[src/rtl/dp_mem_responder.sv]
// Responder side of the datapath memory interface: arbitrates instruction fetch and
// data load/store requests onto one single-ported, ready-handshaked RAM and returns hit pulses.
module dp_mem_responder #(
  parameter logic [31:0] BAD_WORD = 32'hBAD1BAD1
) (
  input  logic        CLK,
  input  logic        RST,
  input  logic        imemREN,
  input  logic [31:0] imemaddr,
  input  logic        dmemREN,
  input  logic        dmemWEN,
  input  logic [31:0] dmemaddr,
  input  logic [31:0] dmemstore,
  input  logic        halt,
  output logic        ihit,
  output logic [31:0] imemload,
  output logic        dhit,
  output logic [31:0] dmemload,
  output logic        ram_req,
  output logic        ram_wen,
  output logic [31:0] ram_addr,
  output logic [31:0] ram_wdata,
  input  logic [31:0] ram_rdata,
  input  logic        ram_ready,
  output logic        misalign_err,
  output logic [31:0] icount,
  output logic [31:0] dcount
);

  typedef enum logic [2:0] {
    IDLE   = 3'd0,
    DACC   = 3'd1,
    IACC   = 3'd2,
    RESP   = 3'd3,
    HALTED = 3'd4
  } state_e;

  state_e      state_q, state_d;
  logic        ihit_q, ihit_d;
  logic        dhit_q, dhit_d;
  logic [31:0] imemload_q, imemload_d;
  logic [31:0] dmemload_q, dmemload_d;
  logic        ram_req_q, ram_req_d;
  logic        ram_wen_q, ram_wen_d;
  logic [31:0] ram_addr_q, ram_addr_d;
  logic [31:0] ram_wdata_q, ram_wdata_d;
  logic        misalign_q, misalign_d;
  logic [31:0] icount_q, icount_d;
  logic [31:0] dcount_q, dcount_d;

  // Next-state and next-output logic; hits, load data and counters are set on entry to RESP.
  always_comb begin
    state_d     = state_q;
    ihit_d      = 1'b0;
    dhit_d      = 1'b0;
    imemload_d  = 32'd0;
    dmemload_d  = 32'd0;
    ram_req_d   = ram_req_q;
    ram_wen_d   = ram_wen_q;
    ram_addr_d  = ram_addr_q;
    ram_wdata_d = ram_wdata_q;
    misalign_d  = misalign_q;
    icount_d    = icount_q;
    dcount_d    = dcount_q;
    case (state_q)
      IDLE: begin
        if (halt) begin
          state_d = HALTED;
        end else if (dmemREN || dmemWEN) begin
          if (dmemaddr[1:0] != 2'b00) begin
            // Misaligned: answer directly without touching the RAM.
            state_d    = RESP;
            dhit_d     = 1'b1;
            dmemload_d = BAD_WORD;
            dcount_d   = dcount_q + 32'd1;
            misalign_d = 1'b1;
          end else begin
            state_d     = DACC;
            ram_req_d   = 1'b1;
            ram_wen_d   = dmemWEN;
            ram_addr_d  = {dmemaddr[31:2], 2'b00};
            ram_wdata_d = dmemstore;
          end
        end else if (imemREN) begin
          if (imemaddr[1:0] != 2'b00) begin
            state_d    = RESP;
            ihit_d     = 1'b1;
            imemload_d = BAD_WORD;
            icount_d   = icount_q + 32'd1;
            misalign_d = 1'b1;
          end else begin
            state_d    = IACC;
            ram_req_d  = 1'b1;
            ram_wen_d  = 1'b0;
            ram_addr_d = {imemaddr[31:2], 2'b00};
          end
        end else begin
          state_d = IDLE;
        end
      end
      DACC: begin
        if (ram_ready) begin
          state_d    = RESP;
          ram_req_d  = 1'b0;
          ram_wen_d  = 1'b0;
          dhit_d     = 1'b1;
          dmemload_d = ram_rdata;
          dcount_d   = dcount_q + 32'd1;
        end else begin
          state_d = DACC;
        end
      end
      IACC: begin
        if (ram_ready) begin
          state_d    = RESP;
          ram_req_d  = 1'b0;
          ram_wen_d  = 1'b0;
          ihit_d     = 1'b1;
          imemload_d = ram_rdata;
          icount_d   = icount_q + 32'd1;
        end else begin
          state_d = IACC;
        end
      end
      RESP: begin
        // One idle cycle so a request dropped on the hit is not re-served.
        if (halt) begin
          state_d = HALTED;
        end else begin
          state_d = IDLE;
        end
      end
      HALTED: begin
        state_d = HALTED;
      end
      default: begin
        state_d   = IDLE;
        ram_req_d = 1'b0;
        ram_wen_d = 1'b0;
      end
    endcase
  end

  // State and registered outputs with synchronous reset.
  always_ff @(posedge CLK) begin
    if (RST) begin
      state_q     <= IDLE;
      ihit_q      <= 1'b0;
      dhit_q      <= 1'b0;
      imemload_q  <= 32'd0;
      dmemload_q  <= 32'd0;
      ram_req_q   <= 1'b0;
      ram_wen_q   <= 1'b0;
      ram_addr_q  <= 32'd0;
      ram_wdata_q <= 32'd0;
      misalign_q  <= 1'b0;
      icount_q    <= 32'd0;
      dcount_q    <= 32'd0;
    end else begin
      state_q     <= state_d;
      ihit_q      <= ihit_d;
      dhit_q      <= dhit_d;
      imemload_q  <= imemload_d;
      dmemload_q  <= dmemload_d;
      ram_req_q   <= ram_req_d;
      ram_wen_q   <= ram_wen_d;
      ram_addr_q  <= ram_addr_d;
      ram_wdata_q <= ram_wdata_d;
      misalign_q  <= misalign_d;
      icount_q    <= icount_d;
      dcount_q    <= dcount_d;
    end
  end

  assign ihit         = ihit_q;
  assign dhit         = dhit_q;
  assign imemload     = imemload_q;
  assign dmemload     = dmemload_q;
  assign ram_req      = ram_req_q;
  assign ram_wen      = ram_wen_q;
  assign ram_addr     = ram_addr_q;
  assign ram_wdata    = ram_wdata_q;
  assign misalign_err = misalign_q;
  assign icount       = icount_q;
  assign dcount       = dcount_q;

endmodule

[config.mk]
export PLATFORM = asap7
export DESIGN_NAME = dp_mem_responder
export DESIGN_NICKNAME = d
export VERILOG_FILES = /design/src/rtl/dp_mem_responder.sv
export SDC_FILE = /design/constraint.sdc
export NUM_CORES = 1
export LEC_CHECK = 0
export CAP_MARGIN = 10
export CORE_MARGIN = 1.5
export CORE_UTILIZATION = 65
export CORNER = TC
export CTS_CLUSTER_SIZE = 24
export DETAILED_ROUTE_END_ITERATION = 12
export DONT_BUFFER_PORTS = 1
export PLACE_DENSITY = 0.84
export SLEW_MARGIN = 20
export SYNTH_ARGS = -nofsm -noshare
export SYNTH_HDL_FRONTEND = slang
export SYNTH_SLANG_ARGS = --single-unit
[constraint.sdc]
# times in ps, capacitances in fF
create_clock -name CLK -period 540 [get_ports CLK]
set_input_delay 54 -clock CLK [delete_from_list [all_inputs] [get_ports CLK]]
set_output_delay 54 -clock CLK [all_outputs]
set_load 3 [all_outputs]
[Word level (Yosys, flattened, before mapping)]
Index checks and enable logic that the tools add are counted.
Cells by class
  multiplexer cells: 61
  add/subtract/negate cells: 2
  equality and inequality tests: 19
  reductions and logical operators: 16
  bitwise gates (word level): 3
Operators by type and width (number)
  two-way mux 32 bit: 21
  one-hot mux 32 bit (2 select lines): 4
  adder 32 x 1 -> 32 bit, second input constant: 2
  two-way mux 1 bit: 25
  != test 2 bit, second input constant: 10
  one-hot mux 3 bit (5 select lines): 1
  AND reduction 5 bit: 3
  two-way mux 3 bit: 4
  AND reduction 6 bit: 2
  nonzero test 2 bit: 6
  != test 3 bit, second input constant: 3
  == test 3 x 2 -> 1 bit, second input constant: 2
  one-hot mux 1 bit (3 select lines): 2
  two-way mux 2 bit: 2
  != test 2 x 1 -> 1 bit, second input constant: 2
  one-hot mux 1 bit (2 select lines): 2
  AND reduction 4 bit: 1
  OR reduction 2 bit: 2
  == test 3 x 1 -> 1 bit, second input constant: 1
  == test 3 bit, second input constant: 1
  logical NOT 3 bit: 1
  NOT 1 bit: 3
  logical OR 1 bit: 1
Storage, ports and cells
  register bits: 200
  logic and storage cells: 113
  bits of input ports: 135
  output and inout bits: 197

[Logic depth before layout (Yosys ltp)]
Gate-level depths: netlist of the first run.
  word-level depth: 6
  gate-level depth with buffers: 8
  depth with buffers taken out: 5

[Worst setup path after synthesis of the first run]
Ideal clock, no wire load.
  path kind: flip-flop to flip-flop
  from: register icount_q[5] (netlist: icount[5])
  to: register icount_q[28] (netlist: icount[28])
  clock period less this slack: 309.8 ps
  path buffers: 1
  path slack: 230.2 ps
  required time: 519.5 ps
  cell stages (with the launch flop): 7
  arrival time: 289.2 ps
  cell sequence: DFFHQNx1 -> OR4x1 -> OR3x1 -> BUFx2 -> OR4x1 -> OR4x1 -> NAND2x1
On the way
  longest elaborated chain between the ends: 6
Ends and longest elaborated chain
  from (decl): line 48  | logic [31:0] icount_q, icount_d;
  from (signal assigned): line 170  | icount_q <= icount_d;
  adder 32 x 1 -> 32 bit (*): line 89, 120
  two-way mux 32 bit: line 85  | if (imemaddr[1:0] != 2'b00) begin
  two-way mux 32 bit: line 84  | end else if (imemREN) begin
  two-way mux 32 bit: line 69  | end else if (dmemREN || dmemWEN) begin
  two-way mux 32 bit: line 67  | if (halt) begin
  one-hot mux 32 bit (2 select lines) (*): line 65  | case (state_q)
Every way passes the cells marked *; elsewhere a longest branch is shown, timed or not. The select of a mux whose other input is x is not followed.
A chain may end at the register's enable or synchronous reset.

[Worst setup path after layout of the first run]
  from: register state_q[1]
  to: register ram_wdata_q[7] (netlist: ram_wdata[7])
On the way
  longest elaborated chain between the ends: 2
Ends and longest elaborated chain
  from (decl): line 38  | state_e state_q, state_d;
  from (signal assigned): line 160  | state_q <= state_d;
  logical NOT 3 bit: line 65
  AND reduction 4 bit (no line)
  to (signal assigned): line 168  | ram_wdata_q <= ram_wdata_d;
  to (decl): line 46  | logic [31:0] ram_wdata_q, ram_wdata_d;
No other way between the ends.

==> run summary, run 1 <==
status -> finished, final reports clean
CTS tree -> built
Final Max Slew Viols -> 0
normalized max-slew margin -> 17.4%
minimum clock period -> 402 ps
Fillers -> 897
Placed Cells -> 1,153
Routed wire per std cell -> 2.58 µm
ys flop type -> DFFHQNx1
Maximum Capacitance Violations -> 0
VDD IR max -> 2.52 mV
r2r endpoint -> ram_wdata[7]
Pwr per Cell Area -> 6490 nW/µm²
# rows -> 53
hold path cells -> 2
FF+latch count, synth -> 198
CP Max Fanout -> 64
Syn. warnings -> 1
die footprint -> 307 µm²
R2R setup slack -> 138 ps
CORE AREA -> 207 µm²
DRC viols -> 0
clock slew at reported path FFs -> 21 ps
reg2reg path depth -> 7
Post-Synthesis Cells -> 1,117
H-tree levels -> 4
LEAKAGE -> 141 nW
worst skew pair latency -> 88 ps
Slew @ Worst Pin -> 264 ps
Num CTS Buffers -> 17
setup_tns -> 0 ps
share of layout cells above drive strength 1 -> 36.2%
Detailed Routing Iterations Pass 1 -> 4
unrepaired setup endpoints after global routing -> false
total wire length -> 3470 µm
Setup-failing EPs final -> 0
Die Y -> 17.5 µm
Final Hold Fails -> 0
post-route ant nets -> 0
Crit Path Class -> reg -> reg
Hold WS -> 4.27 ps
crit end category -> flip-flop
global placement routability congestion -> 0.563
CTS root buf -> BUFx4
final cell count without fillers -> 1,346
Starting Density -> 66.2%
Via density -> 7.68
syn_area_per_cell -> 0.123 µm²
Async SR Flop Fraction -> 0%
Seq/Total Area, Yosys -> 42.1%
worst-case clock buffer depth -> 2
gr usage total -> 12.6%
area grow syn2layout -> 12.4%
startpoint type of the worst setup path -> flip-flop
worst min-delay path endpoint -> ram_addr[3]
GRT overflow -> 0
Clock Sinks -> 198
Final nets -> 1,362
HP Class -> in -> reg
1st-iter DRT viols -> 262
IO Port Bufs -> 0
fin crit share -> 74.5%
fmax -> 2.49 GHz
vias in the first global route -> 9,300
Arrival @ worst endpoint -> 476 ps
reg2reg start -> state_q[1]
ant diodes -> 0
Worst Path Required -> 614 ps
unique cell type count in the Yosys netlist -> 33
Die Width -> 17.5 µm
HPWL after DPL -> 2300 µm
vias -> 10,300
Ports -> 332
Mapped Area -> 137 µm²
worst-case clock skew -> 7.03 ps
HP Start -> dmemaddr[3]
largest net degree at the start of global routing -> 103
first-pass GRT wire length -> 4950 µm
Setup Fix Bufs, Post-CTS -> 0
## sequential cells by signal, summed over array words and instances, names as in the netlist
register      flops
ihit              1
dcount           32
imemload         32
ram_addr         30
misalign_err      1
dhit              1
ram_wen           1
icount           32
ram_req           1
state_q           3
dmemload         32
ram_wdata        32
## worst max-delay path by stage
stage               start            end  slack (ps)  cells after the start
2_1_floorplan   icount[5]     icount[28]         230                      6
3_3_place_gp      dmemREN     dcount[14]         166                      6
3_5_place_dp   state_q[0]     dcount[14]         160                      5
4_1_cts        state_q[1]  ram_wdata[29]         154                      7
5_1_grt        state_q[1]  ram_wdata[24]         133                      7
6_report       state_q[1]   ram_wdata[7]         138                      7
## logic make-up after synthesis
| logic type | synth area share [%] |
|---|---|
| buffers and inverters | 11.0 |
| other | 0.0319 |
| xor gates and xnor gates | 1.05 |
| DFF | 42.1 |
| AOI/OAI and AO/OA | 19.8 |
| and+or+nand+nor | 26.0 |
## cell type report
cell class                 count  area, µm²  area share, %
clock buffer                  17       3.37           2.19
clock inverter                15       4.27           2.77
inverter                     206       9.03           5.86
multi-input combinational    636       64.2           41.7
sequential                   198       57.7           37.5
tap                          106       3.09           2.01
tie                            2     0.0875         0.0568
timing repair buffer         166       12.3           7.98
## metrics by stage
step	area [µm²]	utilization, %	setup slack, ps	total power, mW
floorplan	137	-	230	0.626
global placement	135	65.0	166	0.628
detailed placement	135	65.0	160	0.629
CTS	153	73.9	154	0.995
global route	154	74.4	133	1.02
finish	154	74.4	138	1.00
## per-layer routing
layer | vias up | global-route usage [%] | share of wire (%) | routed length (µm)
M3 | 930 | 25.0 | 46 | 1590
M4 | 204 | 6.18 | 16 | 546
M1 | 3884 | - | - | -
M2 | 5315 | 26.1 | 31 | 1090
M5 | 4 | 4.85 | 7.1 | 245
M6 | 0 | 0 | 0 | 0
M7 | - | 0 | 0 | 0
## cells in the mapped netlist, types with 7 or more instances
| library cell | count | area share, % |
|---|---|---|
| OR4x1 | 31 | 2.3 |
| AOI21x1 | 7 | 0.60 |
| NOR2x1 | 38 | 2.4 |
| OA211x2 | 68 | 5.8 |
| OAI21x1 | 25 | 2.1 |
| XNOR2x2 | 9 | 1.1 |
| AO21x1 | 51 | 3.3 |
| DFFHQNx1 | 198 | 42 |
| AND3x1 | 67 | 4.3 |
| BUFx2 | 67 | 3.6 |
| OA31x2 | 8 | 1.3 |
| NAND2x1 | 83 | 5.3 |
| OA21x2 | 64 | 4.8 |
| AND2x2 | 71 | 4.5 |
| OR2x2 | 21 | 1.3 |
| OR5x1 | 16 | 1.4 |
| INVx1 | 206 | 6.6 |
| AND4x1 | 13 | 0.97 |
| OR3x1 | 42 | 2.7 |
## where the power goes
group	switching, mW	leakage, nW	internal [mW]
Sequential	0.0157	43.5	0.468
Clock	0.203	8.16	0.158
Combinational	0.0911	89.2	0.0642
Total	0.310	141	0.690
## worst max-delay path, stage by stage, from the launching register on
cell	delay, ps
DFFHQNx1	89
INVx1	36
OR3x1	50
OR3x1	34
BUFx3	67
NAND2x1	36
OA211x2	34
BUFx2	20
## timing repair
action	in CTS	in global routing
hold buffers	146	15
hold endpoints to repair	146	15
gates resized for setup	0	0
## layout by cell type, fill, tap and decap left out, types with 31 or more instances in the layout
cell type and n:
OR4x1 31, NAND2x1 83, BUFx2 161, OA211x2 68, OA21x2 64, DFFHQNx1 198
NOR2x1 38, AND3x1 67, AO21x1 51, INVx1 205, OR3x1 42, AND2x2 71
(Power assumes the default switching activity.)
==> run 2: changes to the inputs <==
--- a/config.mk
+++ b/config.mk
@@ -7,12 +7,12 @@
 export LEC_CHECK = 0
 export CAP_MARGIN = 10
 export CORE_MARGIN = 1.5
-export CORE_UTILIZATION = 65
+export CORE_UTILIZATION = 57
 export CORNER = TC
 export CTS_CLUSTER_SIZE = 24
 export DETAILED_ROUTE_END_ITERATION = 12
 export DONT_BUFFER_PORTS = 1
-export PLACE_DENSITY = 0.84
+export PLACE_DENSITY = 0.78
 export SLEW_MARGIN = 20
 export SYNTH_ARGS = -nofsm -noshare
 export SYNTH_HDL_FRONTEND = slang
==> constraint.sdc (replaced) <==
# times in ps, capacitances in fF
create_clock -name CLK -period 350 [get_ports CLK]
set_input_delay 35 -clock CLK [delete_from_list [all_inputs] [get_ports CLK]]
set_output_delay 35 -clock CLK [all_outputs]
set_load 3 [all_outputs]
==> run 2 against run 1 <==
Via count increased by 7.9%. Combinational power grew 80%. Core utilization fell by 2.9 points. Worst hold slack worse by 0.52 ps. Clock skew grew 0.28 ps. Sequential cell count unchanged. Critical path depth unchanged.
==> run summary, run 2 (synthesized netlist as in run 1, its figures left out) <==
CP endpoint -> ram_wdata[5]
Worst Path Required -> 425 ps
CP Launch Point -> state_q[2]
first-pass GRT wire length -> 5280 µm
M4 WL -> 522 µm
post-route ant nets -> 0
status -> finished, final reports clean
FF/Latch Area -> 57.7 µm²
Pwr per Cell Area -> 9660 nW/µm²
H-tree levels -> 4
Starting Density -> 58.7%
Routed M2 length -> 1220 µm
Ports -> 332
# rows -> 56
1st-iter DRT viols -> 250
minimum clock period -> 331 ps
CP Max Fanout -> 27
Placed Cells -> 1,182
CTS tree -> built
VDD IR max -> 4.01 mV
worst-case clock skew -> 7.31 ps
fin crit share -> 94.7%
final cell count without fillers -> 1,512
global placement routability congestion -> 0.562
die footprint -> 342 µm²
CORE AREA -> 234 µm²
HP Class -> in -> reg
Setup-failing EPs final -> 0
hold buffer count at CTS -> 245
Crit Path Class -> reg -> reg
vias -> 11,200
most frequent cells in the layout -> 298 x BUFx2, 205 x INVx1, 198 x DFFHQNx1
Clock Sinks -> 198
LEAKAGE -> 157 nW
normalized max-slew margin -> 42.5%
DRC viols -> 0
largest net degree at the start of global routing -> 63
unrepaired setup endpoints after global routing -> false
IO Port Bufs -> 0
GRT overflow -> 0
hold path cells -> 3
worst-case clock buffer depth -> 2
area grow syn2layout -> 21.9%
Detail Route M3 WL -> 1730 µm
crit end category -> flip-flop
reg2reg start -> state_q[2]
R2R setup slack -> 19 ps
total wire length -> 3720 µm
setup_tns -> 0 ps
clock slew at reported path FFs -> 21 ps
Fillers -> 988
share of layout cells above drive strength 1 -> 43.5%
Final Hold Fails -> 0
worst skew pair latency -> 89 ps
Die Y -> 18.5 µm
Setup Fix Bufs, Post-CTS -> 0
commonest non-fill, non-tap cell in the layout -> BUFx2
HPWL after DPL -> 2400 µm
CTS resizes -> 0
Via density -> 7.38
CTS root buf -> BUFx4
Arrival @ worst endpoint -> 407 ps
Routed wire per std cell -> 2.46 µm
startpoint type of the worst setup path -> flip-flop
Maximum Capacitance Violations -> 0
Detailed Routing Iterations Pass 1 -> 5
fin util -> 71.5%
reg2reg path depth -> 7
vias in the first global route -> 9,854
Die Width -> 18.5 µm
Final Max Slew Viols -> 0
gr usage total -> 11.9%
fmax -> 3.02 GHz
Final Power -> 1.61 mW
Num CTS Buffers -> 17
Slew @ Worst Pin -> 184 ps
Final nets -> 1,522
area occupied by multi-input gates -> 64.2 µm²
r2r endpoint -> ram_wdata[5]
ant diodes -> 0
-- run 2: changes by cell type in the layout (fill, tap and decap cells not counted), sizes merged --
| cell | before | now |
|---|---|---|
| BUF | 183 | 343 |
| CKINVDC | 11 | 12 |
| INV | 210 | 209 |
-- run 2: worst max-delay path: stages (launching register included) --
cell      delay, ps
DFFHQNx1         81
NAND2x2          25
OR3x1            48
OR3x1            41
BUFx3            45
NAND2x1          23
OA211x2          30
BUFx2            19
-- run 2: power by group --
| part | switching [mW] | leakage, nW | internal (mW) | total (mW) |
|---|---|---|---|---|
| Combinational | 0.153 | 105 | 0.126 | 0.279 |
| Sequential | 0.0213 | 43.5 | 0.721 | 0.743 |
| Clock | 0.339 | 8.83 | 0.253 | 0.591 |
-- run 2: cell type report --
type	count	area share [%]
sequential	198	34.6
clock buffer	17	2.02
multi-input combinational	636	38.4
tap	112	1.96
inverter	206	5.41
clock inverter	15	2.93
timing repair buffer	326	14.6
tie	2	0.0524
-- run 2: worst min path at each step --
stage	start	endpoint	slack [ps]
final	imemaddr[1]	misalign_err	4
after floorplan	ram_rdata[1]	dmemload[1]	42
after global routing	ram_rdata[0]	imemload[0]	0.5
after detailed placement	RST	ram_wen	34
after global placement	RST	ram_wen	35
after CTS	dmemaddr[17]	ram_addr[17]	-19
-- run 2: metal layers --
metal  part of all wire, %  GRT usage (%)
M7                       0              0
M6                       0              0
M5                     6.4           4.71
M4                      14           5.44
M3                      47           23.1
M2                      33           25.1
-- run 2: per-stage QoR --
step                      hold slack [ps]  area (µm²)  setup slack, ps
after floorplan                      42.0         137             40.2
after global placement               34.5         137             39.6
after detailed placement             34.4         137             37.0
after CTS                           -19.1         163             25.3
after global routing                0.461         167             9.25
final                                3.75         167             18.5
==> run 3: changes to the inputs <==
--- a/config.mk
+++ b/config.mk
@@ -7,12 +7,11 @@
 export LEC_CHECK = 0
 export CAP_MARGIN = 10
 export CORE_MARGIN = 1.5
-export CORE_UTILIZATION = 57
+export CORE_UTILIZATION = 39
 export CORNER = TC
 export CTS_CLUSTER_SIZE = 24
 export DETAILED_ROUTE_END_ITERATION = 12
 export DONT_BUFFER_PORTS = 1
-export PLACE_DENSITY = 0.78
 export SLEW_MARGIN = 20
 export SYNTH_ARGS = -nofsm -noshare
 export SYNTH_HDL_FRONTEND = slang
==> run 3 against run 2 <==
Global-route usage fell by 2.8 points. Via count fell by 2.4%. Worst hold slack improved by 3.0 ps. Worst setup slack better by 3.5 ps. Routed wire length increased by 1.4%. Clock skew shrank 0.26 ps. Clock-buffer cell count rose by 3. Fmax rose by 1.1%. Core utilization down 23 points. Critical path type unchanged. Largest cell class unchanged.
==> run summary, run 3 (synthesized netlist as in run 1, its figures left out) <==
status -> finished, final reports clean
Cell Area, Placed -> 138 µm²
Setup Fix Bufs, Post-CTS -> 0
Placed Cells -> 1,206
R2R setup slack -> 22 ps
CP endpoint -> ram_wdata[27]
vias -> 10,900
reg2reg start -> state_q[2]
share of layout cells above drive strength 1 -> 44.5%
Pwr per Cell Area -> 9510 nW/µm²
Final nets -> 1,548
Detailed Routing Iterations Pass 1 -> 4
Die Width -> 21.7 µm
unrepaired setup endpoints after global routing -> false
1st-iter DRT viols -> 180
setup_tns -> 0 ps
ant diodes -> 0
worst skew pair latency -> 89 ps
area grow syn2layout -> 22.7%
fmax -> 3.05 GHz
post-route cell area -> 168 µm²
Ports -> 332
r2r endpoint -> ram_wdata[27]
fin crit share -> 93.7%
Die Y -> 21.7 µm
Clock Sinks -> 198
most frequent cells in the layout -> 324 x BUFx2, 205 x INVx1, 198 x DFFHQNx1
CP Max Fanout -> 24
Setup-failing EPs final -> 0
vias in the first global route -> 9,731
clock slew at reported path FFs -> 20 ps
Routed wire per std cell -> 2.41 µm
minimum clock period -> 328 ps
startpoint type of the worst setup path -> flip-flop
Final Hold Fails -> 0
largest net degree at the start of global routing -> 63
pre-CTS setup slack -> 33.2 ps
post-route ant nets -> 0
Worst Path Required -> 425 ps
Crit Path Class -> reg -> reg
CTS tree -> built
Slew @ Worst Pin -> 206 ps
H-tree levels -> 4
DRC viols -> 0
HP Class -> in -> reg
CTS root buf -> BUFx4
# rows -> 68
IO Port Bufs -> 0
setup ws final -> 22.0 ps
die footprint -> 473 µm²
Num CTS Buffers -> 17
Final Max Slew Viols -> 0
worst-case clock buffer depth -> 2
HP Start -> ram_rdata[12]
Starting Density -> 39.9%
reg2reg path depth -> 7
Via density -> 6.97
Final Power -> 1.60 mW
gr usage total -> 9.07%
final cell count without fillers -> 1,562
CORE AREA -> 343 µm²
worst-case clock skew -> 7.06 ps
global placement routability congestion -> 0.549
CP Launch Point -> state_q[2]
Maximum Capacitance Violations -> 0
normalized max-slew margin -> 35.5%
total wire length -> 3770 µm
LEAKAGE -> 160 nW
commonest non-fill, non-tap cell in the layout -> BUFx2
VDD IR max -> 3.92 mV
GRT overflow -> 0
HPWL after DPL -> 2580 µm
crit end category -> flip-flop
Arrival @ worst endpoint -> 403 ps
first-pass GRT wire length -> 5490 µm
run 3: cell types whose count changed in the layout (fill, tap and decap cells not counted), sizes merged:
cell / before / now
INV: 209 / 213
BUF: 343 / 372
CKINVDC: 12 / 5
run 3: worst min-delay path by stage:
| stage | endpoint | cells after the start | slack (ps) |
|---|---|---|---|
| final | dmemload[12] | 4 | 7 |
| after global routing | dmemload[7] | 4 | 0.1 |
| after CTS | ram_addr[23] | 2 | -24 |
| after floorplan | dmemload[1] | 1 | 42 |
| after global placement | dmemload[18] | 1 | 42 |
| after detailed placement | dmemload[18] | 1 | 42 |
run 3: power breakdown:
| part | switching [mW] | total (mW) | internal [mW] | leakage [nW] |
|---|---|---|---|---|
| Sequential | 0.0203 | 0.743 | 0.723 | 43.5 |
| Clock | 0.283 | 0.571 | 0.287 | 8.45 |
| Combinational | 0.154 | 0.284 | 0.130 | 108 |
run 3: stage by stage:
step	util (%)	hold slack (ps)
after floorplan	-	42.0
after global placement	40.1	42.2
after detailed placement	40.1	42.3
after CTS	47.4	-24.3
after global routing	49.0	0.125
final	49.0	6.73
run 3: cell type report:
class | count | area, µm²
sequential | 198 | 57.7
tap | 136 | 3.97
tie | 2 | 0.0875
multi-input combinational | 636 | 64.2
timing repair buffer | 352 | 26.2
clock buffer | 20 | 4.36
inverter | 206 | 9.03
fill | 1556 | 175
clock inverter | 12 | 2.48
run 3: worst max-delay path, cell delays in order, from the launching register on:
cell,delay [ps]
DFFHQNx1,80
NAND2x2,25
OR3x1,47
OR3x1,42
BUFx3,43
NAND2x1,22
OA211x2,29
BUFx2,18
run 3: repair_timing:
item / CTS / global route
resized for setup: 0 / 0
hold endpoints to repair: 154 / 56
hold buffers: 248 / 76
run 3: routing by layer:
metal | vias up | global-route usage, % | wire length [µm]
M1 | 4256 | - | -
M2 | 5713 | 19.1 | 1350
M3 | 720 | 17.3 | 1740
M4 | 201 | 4.84 | 462
M5 | 0 | 3.28 | 218
M6 | 0 | 0 | 0
M7 | - | 0 | 0
